$ cat src/rtl/tensor_stream_register.sv
// Parametrised ROWSxCOLS tensor register with indexed loads and a valid/ready streaming fill.
// Optional TENSOR_TRANSPOSE_EN adds a column-major output image and column-major stream ordering.
module tensor_stream_register #(
  parameter int unsigned ELEM_W = 16,
  parameter int unsigned ROWS   = 3,
  parameter int unsigned COLS   = 3,
  parameter int unsigned IDX_W  = 4
) (
  input  logic                          clk,
  input  logic                          reset,
  input  logic                          clear,
  input  logic                          load,
  input  logic [IDX_W-1:0]              idx,
  input  logic [ELEM_W-1:0]             element,
  input  logic                          start,
  input  logic                          s_valid,
  input  logic [ELEM_W-1:0]             s_data,
`ifdef TENSOR_TRANSPOSE_EN
  input  logic                          s_col_major,
  output logic [ROWS*COLS*ELEM_W-1:0]   tensor_t_out,
`endif
  output logic                          s_ready,
  output logic                          busy,
  output logic                          done,
  output logic                          full,
  output logic [IDX_W-1:0]              wr_ptr,
  output logic [ROWS*COLS*ELEM_W-1:0]   tensor_out
);

  localparam int unsigned N = ROWS * COLS;

  typedef enum logic {IDLE, FILL} state_t;

  state_t              state_q, state_d;
  logic [ELEM_W-1:0]   mem [N];
  logic                accept;
  logic                last;
  logic [IDX_W-1:0]    stream_slot;
  logic                col_major_q;

  assign accept = s_valid && (state_q == FILL);
  assign last   = (int'(wr_ptr) == int'(N - 1));

  always_ff @(posedge clk or posedge reset) begin
    if (reset) begin
      state_q <= IDLE;
    end else begin
      state_q <= state_d;
    end
  end

  always_comb begin
    state_d = state_q;
    if (state_q == IDLE) begin
      if (start) state_d = FILL;
    end else begin
      if (accept && last) state_d = IDLE;
    end
    if (clear) state_d = IDLE;
  end

  always_comb begin
    busy    = (state_q == FILL);
    s_ready = (state_q == FILL);
  end

`ifdef TENSOR_TRANSPOSE_EN
  // Column-major stream order: element k lands at row k%ROWS, column k/ROWS.
  always_comb begin
    stream_slot = wr_ptr;
    if (col_major_q)
      stream_slot = IDX_W'((int'(wr_ptr) % int'(ROWS)) * int'(COLS) + int'(wr_ptr) / int'(ROWS));
  end
`else
  always_comb stream_slot = wr_ptr;
`endif

  always_ff @(posedge clk or posedge reset) begin
    if (reset) begin
      mem         <= '{default: '0};
      wr_ptr      <= '0;
      full        <= 1'b0;
      done        <= 1'b0;
      col_major_q <= 1'b0;
    end else if (clear) begin
      mem    <= '{default: '0};
      wr_ptr <= '0;
      full   <= 1'b0;
      done   <= 1'b0;
    end else begin
      done <= 1'b0;
      if (state_q == IDLE) begin
        if (start) begin
          wr_ptr <= '0;
          full   <= 1'b0;
`ifdef TENSOR_TRANSPOSE_EN
          col_major_q <= s_col_major;
`else
          col_major_q <= 1'b0;
`endif
        end else if (load && (int'(idx) < int'(N))) begin
          mem[idx] <= element;
        end
      end else if (accept) begin
        mem[stream_slot] <= s_data;
        if (last) begin
          wr_ptr <= '0;
          done   <= 1'b1;
          full   <= 1'b1;
        end else begin
          wr_ptr <= wr_ptr + 1'b1;
        end
      end
    end
  end

  always_comb begin
    tensor_out = '0;
    for (int unsigned k = 0; k < N; k++)
      tensor_out[k*ELEM_W +: ELEM_W] = mem[k];
  end

`ifdef TENSOR_TRANSPOSE_EN
  // Pure rewiring of the registered array, so it tracks tensor_out edge for edge.
  always_comb begin
    tensor_t_out = '0;
    for (int unsigned r = 0; r < ROWS; r++)
      for (int unsigned c = 0; c < COLS; c++)
        tensor_t_out[(c*ROWS + r)*ELEM_W +: ELEM_W] = mem[r*COLS + c];
  end
`endif

endmodule

$ cat config.mk
export PLATFORM = asap7
export DESIGN_NAME = tensor_stream_register
export DESIGN_NICKNAME = d
export VERILOG_FILES = /design/src/rtl/tensor_stream_register.sv
export SDC_FILE = /design/constraint.sdc
export NUM_CORES = 1
export LEC_CHECK = 0
export BUFFER_PORTS_ARGS = -buffer_cell BUFx4_ASAP7_75t_R
export CELL_PAD_IN_SITES_DETAIL_PLACEMENT = 1
export CELL_PAD_IN_SITES_GLOBAL_PLACEMENT = 2
export CORE_MARGIN = 0.75
export CORE_UTILIZATION = 37
export CORNER = WC
export DETAILED_ROUTE_END_ITERATION = 12
export PLACE_DENSITY_LB_ADDON = 0.05
export RECOVER_POWER = 25
export SETUP_SLACK_MARGIN = 40.0
export SYNTH_ARGS = -nofsm -noshare
export SYNTH_HDL_FRONTEND = slang
export SYNTH_SLANG_ARGS = --single-unit
$ cat constraint.sdc
# times in ps, capacitances in fF
create_clock -name clk -period 960 [get_ports clk]
set_input_delay 48 -clock clk [delete_from_list [all_inputs] [get_ports clk]]
set_output_delay 48 -clock clk [all_outputs]
set_load 2 [all_outputs]
## After elaboration in Yosys (flattened, before gate mapping)

Index checks and enable logic that the tools add are counted.
W data, S select, Z words.

- Add/sub/neg operators: 1
- Order comparisons: 5
- Equal/unequal tests: 4
- Muxes and demuxes: 29
- Bitwise logic cells: 2
- Reductions and logical operators: 10

Operator list:

| kind | number |
|---|---|
| $mux W144 | 5 |
| $bwmux W144 | 2 |
| $demux W16 S4 | 2 |
| $mux W16 | 2 |
| $mux W4 | 5 |
| $mux W1 | 13 |
| $ge A5 B5 Y1 const B | 2 |
| $lt A5 B1 Y1 const B | 2 |
| $not A4 Y5 | 2 |
| $ne A3 B2 Y1 const B | 3 |
| $reduce_and A3 Y1 | 2 |
| $reduce_bool A3 Y1 | 2 |
| $logic_and A1 B1 Y1 | 5 |
| $add A4 B1 Y4 const B | 1 |
| $eq A4 B4 Y1 const B | 1 |
| $lt A4 B4 Y1 const B | 1 |
| $reduce_and A2 Y1 | 1 |

- Register bits after elaboration: 151
- Input bits: 42
- Output and inout bits: 152

## Logic depth before layout (Yosys ltp)

Gate-level depths: netlist (run 1).

- Word-level depth: 10
- Depth in mapped cells: 8
- Mapped depth without buffers: 5

## Worst setup path after synthesis (run 1)

Ideal clock, no wire load.

- Path type: register to register
- Start: reg wr_ptr[0]
- End: reg mem (netlist bit tensor_out[19])
- Data arrival time: 392.5 ps
- Required time: 926.0 ps
- Slack: 533.5 ps
- Stages on the path, launching flop included: 8
- Buffers on the path: 2
- Clock period less this slack: 426.5 ps
- Cells stage by stage: DFFASRHQNx1 BUFx6f INVx5 AND4x2 AOI221x1 BUFx6f NAND2x1 OA21x2

- Cells in the longest elaborated chain, start to end: 9
- Elaborated cells on any way between the ends: 10

Ends and longest elaborated chain:

| what | RTL line | text |
|---|---|---|
| start, declared | 26 | `output logic [IDX_W-1:0] wr_ptr,` |
| start signal, assigned | 111 | `wr_ptr <= wr_ptr + 1'b1;` |
| $not A4 Y5 (not written as such) (*) | 105 | `mem[stream_slot] <= s_data;` |
| $ge A5 B5 Y1 (not written as such) / $lt A5 B1 Y1 (equally long branches) | 105 |  |
| $logic_and A1 B1 Y1 (not written as such) | 105 |  |
| $mux W16 (not written as such) | 105 |  |
| $demux W16 S4 (*) | 105 |  |
| $bwmux W144 (*) | 105 |  |
| $mux W144 (*) | 104 | `end else if (accept) begin` |
| $mux W144 (*) | 92 | `if (state_q == IDLE) begin` |
| $mux W144 (*) | 85 | `end else if (clear) begin` |
| end signal, assigned by index | 102 | `mem[idx] <= element;` |
| end signal, assigned by index | 105 |  |
| end, declared | 35 | `logic [ELEM_W-1:0] mem [N];` |

Every way passes the cells marked *; elsewhere a longest branch is shown, timed or not. The select of a mux whose other input is x is not followed.
A chain may end at the register's enable or synchronous reset.

## Worst setup path in the final report (run 1)

- Start: reg state_q, in the netlist busy
- End: reg mem (netlist bit tensor_out[47])

- Cells in the longest elaborated chain, start to end: 3
- Elaborated cells on any way between the ends: 7

Ends and longest elaborated chain:

| what | RTL line | text |
|---|---|---|
| start, declared | 34 | `state_t state_q, state_d;` |
| start signal, assigned | 48 | `state_q <= state_d;` |
| $logic_and A1 B1 Y1 | 41 | `assign accept = s_valid && (state_q == FILL);` |
| $ne A3 B2 Y1 (no line) | -- |  |
| $reduce_and A3 Y1 (no line) | -- |  |

Several ways; a longest one is shown, not always the timed one.

==> summary.md, run 1 <==
| Metric | Value |
|---|---|
| Power density cells | `2180 mW/mm^2` |
| CP endpoint kind | `flop` |
| # setup viols final | `0` |
| Vias in the first global route | `9101` |
| Reg clk slew, reported paths | `23 ps` |
| Startpoint Class | `flop` |
| Worst-margin pin slew | `807 ps` |
| RePlAce Congestion | `0.559` |
| Row count | `67` |
| Fin Setup TNS | `0 ps` |
| Hold Path Class | `input port to flop` |
| Seq/Total Area, Yosys | `0.469` |
| Synth top cells by count | `INVx1, DFFASRHQNx1, AO32x1, NAND2x1, OA21x2` |
| YS warnings | `1` |
| Antenna diode count | `0` |
| Die footprint | `387 sq um` |
| Worst skew pair latency | `126 ps` |
| Post-synthesis cell count | `889` |
| Max-cap violations | `1` |
| Max incr delay on CP | `187 ps` |
| Cell taking the most area after synthesis | `DFFASRHQNx1` |
| Post CTS Setup Buffer Count | `0` |
| Setup CP Type | `flop to flop` |
| Count leader, synth | `INVx1` |
| Synth Flop Type | `DFFASRHQNx1` |
| Synthesis-to-layout area growth | `24.2%` |
| Avg Vias per Cell | `7.68` |
| Number of cells on the critical path | `5` |
| ANT nets after route | `0` |
| M3 usage | `0.223` |
| Buf+Inv Stages, Crit Path | `1` |
| WL/cell | `2.91 microns` |
| DRC errors left | `0` |
| Crit path cell chain | `AND3x1 -> AOI221x1 -> BUFx2 -> NAND2x1 -> OA21x2` |
| Area contributors post-synth | `DFFASRHQNx1, AO32x1, OA21x2` |
| Share of cells above drive strength 1 | `0.307` |
| Pin count of the biggest net entering global routing | `95` |
| DR iter-0 viols | `494` |
| Fmax | `1490 MHz` |
| Most used routing layer | `M2` |
| CTS tree | `built` |
| Hold path cells | `4` |
| Clock Sinks | `151` |
| Final worst path period share | `0.699` |
| Die width | `19.7 microns` |
| Die Y | `19.7 microns` |
| Core Util, Final | `0.462` |
| CORE AREA | `328 sq um` |
| Unrepaired setup endpoints after global routing | `no` |
| Final Hold Viols | `0` |
| GRT M2 Usage | `0.285` |
| Inserted Clock Buffers | `17` |
| Worst path required time | `1055 ps` |
| Yosys reg bits | `151` |
| Grt ovf | `0` |
| CP delay by family, top | `flip-flops` |
| Max_slew headroom | `-1.52` |
| First-pass GRT wire length | `5590 microns` |
| GR Util All Layers | `0.121` |
| H-tree depth | `4` |
| Worst Clk Skew | `7.49 ps` |
| Maximum vdd ir drop | `0.000961 V` |
| Post-cts sizing count | `0` |
| Clock Path Buffers | `2` |
| Max Fanout on Critical Path | `22` |
| Top cell type's share of synthesized area | `0.469` |
| Fraction of registers with async set/reset | `1.00` |
| Mapped Area | `122 sq um` |
| Initial Utilization | `0.372` |
| Violated checks | `capacitance limit, slew limit` |
| First-pass iteration count of the detailed router | `4` |
| Min cycle time layout | `671 ps` |
| Outcome | `finished, violations left` |
| Crit path max-delay cell type | `DFFASRHQNx1` |
| Worst endpoint data arrival time | `766 ps` |
| Grt M4 use | `0.0447` |
| Final #Nets | `1232` |
| DP Wirelength | `2490 microns` |
| CTS root buf | `BUFx4` |
| Final wirelength | `3880 microns` |
| Syn Area/Cell | `0.137 sq um` |
| Pins Over Slew Limit | `117` |
| Synth cell types | `28` |
| Vias | `10200` |
| Pleak | `1570 nW` |
| I/O Buffers | `193` |
| R2R cell count | `5` |
| Number of I/O pins | `194` |
-- kinds of logic after synthesis --
family                 Yosys count  share of synthesized area
AOI/OAI and AO/OA              309                      0.279
buffers and inverters          235                      0.111
and+or+nand+nor                193                      0.141
DFF                            151                      0.469
other                            1                   0.000358
-- registers in the layout, indices dropped and copies added (netlist names) --
signal and flops:
busy 1, done 1, full 1, tensor_out 144, wr_ptr 4
-- through the flow --
stage	hold slack (ps)	worst slack, ps	total power (W)	cells	instance area (sq um)
floorplan	65.9	190	0.000175	1039	129
global placement	90.1	306	0.000205	1300	147
detailed placement	87.6	296	0.000205	1300	147
CTS	4.17	292	0.000331	1334	152
global route	5.03	261	0.000341	1334	152
finish	8.44	289	0.000330	1334	152
-- layout make-up --
class	count	area, sq um
clock inverter	8	0.612
tie	151	6.60
inverter	158	7.10
fill	2168	177
multi-input combinational	502	51.3
clock buffer	21	3.97
tap	134	3.91
timing repair buffer	209	20.9
sequential	151	57.2
-- layout by cell type (no fill, tap or decap) --
cell type,instances
OAI21x1,1
NOR2x2,1
NAND2x1,114
BUFx2,16
AND2x2,2
BUFx4,194
AND3x2,2
BUFx8,3
DFFASRHQNx1,151
OA21x2,112
AO221x2,2
AOI221x1,8
INVx5,1
OR2x2,1
OR3x1,1
AO21x1,38
AND4x1,6
AO32x1,146
NOR2x1,37
INVx1,153
INVx3,7
INVx2,1
TIEHIx1,151
AND4x2,5
AND3x1,24
BUFx10,16
AOI21x1,2
BUFx5,1
INVx4,4
-- worst register-to-register path, stage delays in order, from the launching register on --
cell         delay, ps
DFFASRHQNx1        187
AND3x1             127
AOI221x1           138
BUFx2              116
NAND2x1             36
OA21x2              36
-- power by group --
part	switching [W]	total [W]	internal, W
sequential	0.00000897	0.000124	0.000115
clock	0.0000572	0.000126	0.0000691
combinational	0.0000426	0.0000794	0.0000357
-- worst paths after layout --
path                             from         endpoint  slack [ps]
worst min register to register   full             full          89
worst max-delay path             busy   tensor_out[47]         289
worst max register to register   busy   tensor_out[47]         289
max in group asynchronous       reset  tensor_out[101]         325
worst min-delay path            start             full           8
min in group asynchronous       reset   tensor_out[68]         191
-- layer usage --
layer  vias to the layer above  wire length [microns]  part of all wire
M1                        3560                      -                 -
M5                           2                    220             0.057
M6                           0                      7            0.0018
M4                         186                    505              0.13
M3                         848                   1760              0.45
M2                        5646                   1400              0.36
M7                           -                      0                 0
-- timing repair --
item / in CTS / in global routing
setup endpoints to repair: 0 / 0
hold endpoints to repair: 61 / 0
hold buffers: 5 / 0
No activity file was read; power rests on OpenSTA's default activity.
==> run 2, diff against run 1 <==
CORE_UTILIZATION = 33   (was 37)
clock period = 610 ps   (was 960 ps; I/O delays follow)
==> run 2 against run 1 <==
Net effect:
- the flow finishes with violations (slew limit)
- combinational power up 61%
- non-clock buffer count up 34
- sequential share of layout area decreased by 0.76 points
- sequential power grew 57%
- setup slack got worse by 210 ps
- worst hold slack worse by 0.12 ps
- largest cell class unchanged
- largest power group unchanged
==> summary.md, run 2 (same netlist as run 1, synthesis figures left out) <==
| Metric | Value |
|---|---|
| WL/cell | `2.99 microns (+2.8%)` |
| Grt ovf | `0 (unchanged)` |
| Antenna diode count | `0 (unchanged)` |
| # setup viols final | `0 (unchanged)` |
| Avg Vias per Cell | `7.66 (-0.25%)` |
| DRC errors left | `0 (unchanged)` |
| Hold path cells | `5 (+1)` |
| Worst endpoint data arrival time | `624 ps (-141 ps)` |
| CORE AREA | `369 sq um (+12%)` |
| Fin Setup TNS | `0 ps (unchanged)` |
| Highest routed layer | `M5` |
| Final Hold Viols | `0 (unchanged)` |
| Max reg flops | `144 (unchanged)` |
| Violated checks | `slew limit` |
| CTS root buf | `BUFx4` |
| I/O Buffers | `193 (unchanged)` |
| Most common cell after layout, fill and taps aside | `BUFx4` |
| Placed cell count | `1321 (+1.6%)` |
| Number of I/O pins | `194 (unchanged)` |
| GR Util All Layers | `0.115 (-0.00582)` |
| DP Worst Slack | `98.3 ps (-198 ps)` |
| CP endpoint kind | `flop` |
| Worst setup margin | `81.4 ps (-208 ps)` |
| Pin count of the biggest net entering global routing | `88 (-7.4%)` |
| R2R cell count | `6 (+1)` |
| Most frequent cells in the layout | `BUFx4, INVx1, DFFASRHQNx1, TIEHIx1, AO32x1` |
| First-pass iteration count of the detailed router | `5 (+1)` |
| Min cycle time layout | `529 ps (-142 ps)` |
| Pleak | `1620 nW (+3.4%)` |
| Worst Clk Skew | `7.92 ps (+0.433 ps)` |
| Clock Sinks | `151 (unchanged)` |
| Inserted Clock Buffers | `17 (unchanged)` |
| Vias | `10600 (+3.1%)` |
| RePlAce Congestion | `0.557 (-0.43%)` |
| Initial Utilization | `0.331 (-0.0407)` |
| DP Wirelength | `2590 microns (+4.1%)` |
| ANT nets after route | `0 (unchanged)` |
| RR Endpoint | `tensor_out[35]` |
| Fmax | `1890 MHz (+27%)` |
| Final #Nets | `1266 (+2.8%)` |
| Unrepaired setup endpoints after global routing | `no` |
| Die Y | `20.7 microns (+5.4%)` |
| Startpoint Class | `flop` |
| DR iter-0 viols | `419 (-15%)` |
| First-pass GRT wire length | `5900 microns (+5.7%)` |
| Max-cap violations | `0 (-1)` |
| Launch point of the worst path | `wr_ptr[1]` |
| Post-cts sizing count | `0 (unchanged)` |
| Hold path endpoint | `busy` |
| Die footprint | `430 sq um (+11%)` |
| Worst-margin pin slew | `540 ps (-267 ps)` |
| Max Fanout on Critical Path | `32 (+45%)` |
| Synthesis-to-layout area growth | `26.8%` |
| H-tree depth | `4 (unchanged)` |
| Clock Path Buffers | `2 (unchanged)` |
| Power density cells | `3410 mW/mm^2 (+57%)` |
| Pins Over Slew Limit | `73 (-38%)` |
| Vias in the first global route | `9307 (+2.3%)` |
| Reg clk slew, reported paths | `25 ps (+2 ps)` |
| Wl on M2 | `1650 microns (+18%)` |
| Die width | `20.7 microns (+5.4%)` |
| DR WL M4 | `400 microns (-21%)` |
| R2R Setup Slk | `81 ps (-208 ps)` |
| Final worst path period share | `0.867 (+0.168)` |
| Max_slew headroom | `-0.687 (+0.834)` |
| Share of cells above drive strength 1 | `0.328 (+0.0215)` |
| Row count | `71 (+6.0%)` |
| Hold Path Class | `input port to flop` |
| Setup CP Type | `flop to flop` |
| Worst skew pair latency | `128 ps (+2 ps)` |
| CTS tree | `built` |
| Final wirelength | `4130 microns (+6.3%)` |
| Core Util, Final | `0.420 (-0.0420)` |
| FF-to-FF Start | `wr_ptr[1]` |
| Hold_sp | `start` |
| Worst path required time | `706 ps (-349 ps)` |
| Filler-free cell count of the finished design | `1379 (+3.4%)` |
| Maximum vdd ir drop | `0.00139 V (+45%)` |
| Fin Hold WS | `8.33 ps (-0.118 ps)` |
| M3 wire length | `1920 microns (+9.3%)` |
| Outcome | `finished, violations left` |
-- run 2: how the worst max path moves through the flow --
stage	end	slack, ps
after global routing	tensor_out[35]	65
after CTS	tensor_out[33]	90
after global placement	tensor_out[33]	96
final	tensor_out[35]	81
after floorplan	tensor_out[19]	183
after detailed placement	tensor_out[88]	98
-- run 2: final cells by class --
type                    instances  area (sq um)
flip-flops and latches        151          57.2
inverters                     158          7.12
multi-input cells             502          51.3
tie cells                     151          6.60
well taps                     142          4.14
repair buffers                243          23.6
clock inverters                11         0.889
fillers                      2432           214
clock buffers                  21          3.89
-- run 2: repair_timing --
item,in CTS,in global routing
hold buffers,23,3
setup buffers,0,0
hold endpoints to repair,131,8
-- run 2: power breakdown --
group	switching, W	total, W	internal (W)	leakage [nW]
clock network	0.0000959	0.000205	0.000109	92.8
registers	0.0000134	0.000195	0.000181	328
logic	0.0000692	0.000128	0.0000579	1200
total	0.000178	0.000528	0.000348	1620
-- run 2: routing by layer --
layer | vias up | global-route usage
M3 | 781 | 0.217
M6 | 0 | 0
M5 | 0 | 0.0341
M2 | 5998 | 0.275
M7 | - | 0
M4 | 151 | 0.0403
M1 | 3631 | -
-- run 2: through the flow --
step / area, sq um / total power (W)
floorplan: 129 / 0.000274
global placement: 148 / 0.000324
detailed placement: 148 / 0.000324
CTS: 155 / 0.000530
global route: 155 / 0.000547
finish: 155 / 0.000528
-- run 2: worst max-delay path, cell delays in order (launching register included) --
cell         delay [ps]
DFFASRHQNx1         144
INVx4                39
AND4x2               99
AOI221x1             45
BUFx3                86
NAND2x1              34
OA21x2               37
==> run 3, diff against run 2 <==
CORE_UTILIZATION = 37   (was 33)
clock period = 500 ps   (was 610 ps; I/O delays follow)
==> run 3 against run 2 <==
Net effect:
- the flow now finishes without violations
- flip-flop and latch count did not move
- global-route usage increased by 0.70 points
- register-to-register slack got worse by 49 ps
- non-clock buffer count up 14
- count of clock-buffer cells in the layout grew 2
- critical path depth shrank 1
- via count shrank 0.19%
- clock power grew 25%
- maximum frequency is 13% higher
- critical endpoint is now tensor_out[58]
==> summary.md, run 3 (same netlist as run 1, synthesis figures left out) <==
| Metric | Value |
|---|---|
| Switch share | `0.332 (-0.00646)` |
| Final #Nets | `1280 (+1.1%)` |
| ANT nets after route | `0 (unchanged)` |
| Net Sw Power | `0.000216 W (+21%)` |
| Fin Setup TNS | `0 ps (unchanged)` |
| I/O Buffers | `193 (unchanged)` |
| Initial Utilization | `0.372 (+0.0407)` |
| Synthesis-to-layout area growth | `28.0%` |
| Unrepaired setup endpoints after global routing | `yes` |
| Pins Over Slew Limit | `0 (-100%)` |
| Inserted Clock Buffers | `17 (unchanged)` |
| Hold Path Class | `input port to flop` |
| Die Y | `19.7 microns (-5.2%)` |
| DRC errors left | `0 (unchanged)` |
| First-pass iteration count of the detailed router | `4 (-1)` |
| M3 usage | `0.231 (+0.0134)` |
| DP Wirelength | `2530 microns (-2.2%)` |
| WL/cell | `2.84 microns (-5.0%)` |
| GRT M2 Usage | `0.295 (+0.0199)` |
| CP delay by family, top | `buffers and inverters` |
| Die footprint | `387 sq um (-10%)` |
| Max_slew headroom | `0.0826 (+0.769)` |
| Fmax | `2140 MHz (+13%)` |
| Max reg flops | `144 (unchanged)` |
| Grt M4 use | `0.0377 (-0.00261)` |
| Maximum vdd ir drop | `0.00175 V (+25%)` |
| RePlAce Congestion | `0.555 (-0.25%)` |
| Startpoint Class | `flop` |
| Pleak | `1660 nW (+2.5%)` |
| Flop pwr share | `0.364 (-0.005)` |
| Clock Path Buffers | `2 (unchanged)` |
| Max-cap violations | `0 (unchanged)` |
| Most frequent cells in the layout | `BUFx4, INVx1, DFFASRHQNx1, TIEHIx1, AO32x1` |
| Number of I/O pins | `194 (unchanged)` |
| Number of cells on the critical path | `5 (-1)` |
| Worst Clk Skew | `7.50 ps (-0.422 ps)` |
| R2R cell count | `5 (-1)` |
| DR iter-0 viols | `503 (+20%)` |
| Avg Vias per Cell | `7.61 (-0.62%)` |
| Worst endpoint data arrival time | `583 ps (-42 ps)` |
| Row count | `67 (-5.6%)` |
| Max Fanout on Critical Path | `70 (+120%)` |
| Final Hold Viols | `0 (unchanged)` |
| Setup CP Type | `flop to flop` |
| Worst skew pair latency | `126 ps (-2 ps)` |
| Clk pwr share | `0.393 (+0.005)` |
| Pin count of the biggest net entering global routing | `71 (-19%)` |
| CORE AREA | `328 sq um (-11%)` |
| Buf+Inv Stages, Crit Path | `2 (unchanged)` |
| Worst path required time | `615 ps (-90 ps)` |
| Worst-margin pin slew | `294 ps (-246 ps)` |
| Vias | `10500 (-0.19%)` |
| Clock Sinks | `151 (unchanged)` |
| Power density cells | `4160 mW/mm^2 (+22%)` |
| Max incr delay on CP | `106 ps (-38 ps)` |
| CTS tree | `built` |
| GR Util All Layers | `0.122 (+0.00696)` |
| Outcome | `complete, no violations` |
| Reg clk slew, reported paths | `24 ps (-2 ps)` |
| Antenna diode count | `0 (unchanged)` |
| Pint | `0.000433 W (+24%)` |
| CTS root buf | `BUFx4` |
| Crit path cell chain | `BUFx2 -> NOR2x1 -> BUFx6f -> AO32x1 -> OA21x2` |
| H-tree depth | `4 (unchanged)` |
| Crit path max-delay cell type | `DFFASRHQNx1` |
| Final worst path period share | `0.935 (+0.0683)` |
| First-pass GRT wire length | `5660 microns (-4.2%)` |
| Vias in the first global route | `9435 (+1.4%)` |
| Grt ovf | `0 (unchanged)` |
| Final wirelength | `3940 microns (-4.6%)` |
| Pwr Total | `0.000650 W (+23%)` |
| Fin Hold WS | `7.62 ps (-0.702 ps)` |
| CP endpoint kind | `flop` |
| Most common cell after layout, fill and taps aside | `BUFx4` |
| Hold path cells | `4 (-1)` |
| Logic pwr share | `0.242 (about the same)` |
| Share of cells above drive strength 1 | `0.337 (+0.00912)` |
| Most used routing layer | `M2` |
| Die width | `19.7 microns (-5.2%)` |
| Min cycle time layout | `467 ps (-61.2 ps)` |
| # setup viols final | `0 (unchanged)` |
==> run 3: worst paths after layout <==
kind | slack [ps] | endpoint | start
hold reg to reg | 102 | full | full
min in group asynchronous | 14 | tensor_out[67] | reset
hold / removal | 8 | wr_ptr[0] | s_valid
setup / recovery | 33 | tensor_out[58] | busy
setup reg to reg | 33 | tensor_out[58] | busy
max in group asynchronous | 232 | tensor_out[143] | reset
==> run 3: cell type report <==
| cell class | count | area (sq um) |
|---|---|---|
| Tap cell | 134 | 3.91 |
| Sequential cell | 151 | 57.2 |
| Inverter | 158 | 7.17 |
| Tie cell | 151 | 6.60 |
| Clock inverter | 9 | 0.802 |
| Clock buffer | 23 | 4.17 |
| Fill cell | 2240 | 172 |
| Timing Repair Buffer | 257 | 25.0 |
| Multi-Input combinational cell | 502 | 51.3 |
==> run 3: power by group through the flow <==
stage          logic [W]  clock network [W]  registers [W]
5_1_grt         0.000165           0.000267       0.000238
4_1_cts         0.000156           0.000258       0.000238
2_1_floorplan  0.0000967                  0       0.000238
6_report        0.000158           0.000256       0.000237
3_5_place_dp    0.000153                  0       0.000241
3_3_place_gp    0.000152                  0       0.000242
==> run 3: tightest hold or removal path: stages <==
cell	delay (ps)
BUFx2	19
BUFx4	33
AO21x1	55
OAI21x1	23
==> run 3: metal layers <==
metal  wire, microns  up-vias
M2              1500     5918
M3              1860      814
M7                 0        -
M4               416      150
M5               170        0
M6                 0        0
M1                 -     3659
==> run 3: repair_timing <==
action | in CTS | in global routing
setup buffers | 0 | 4
endpoints found under the hold margin | 186 | 0
resized for setup | 1 | 4
hold buffers | 26 | 0
endpoints found under the setup margin | 7 | 92
==> run 3: stage by stage <==
stage / cell area, sq um / cells / util / setup slack, ps
2_1_floorplan: 129 / 1039 / - / 73.5
3_3_place_gp: 149 / 1323 / 0.454 / 50.2
3_5_place_dp: 149 / 1323 / 0.454 / 45.6
4_1_cts: 156 / 1381 / 0.475 / 45.2
5_1_grt: 156 / 1385 / 0.476 / 31.1
6_report: 156 / 1385 / 0.476 / 32.5
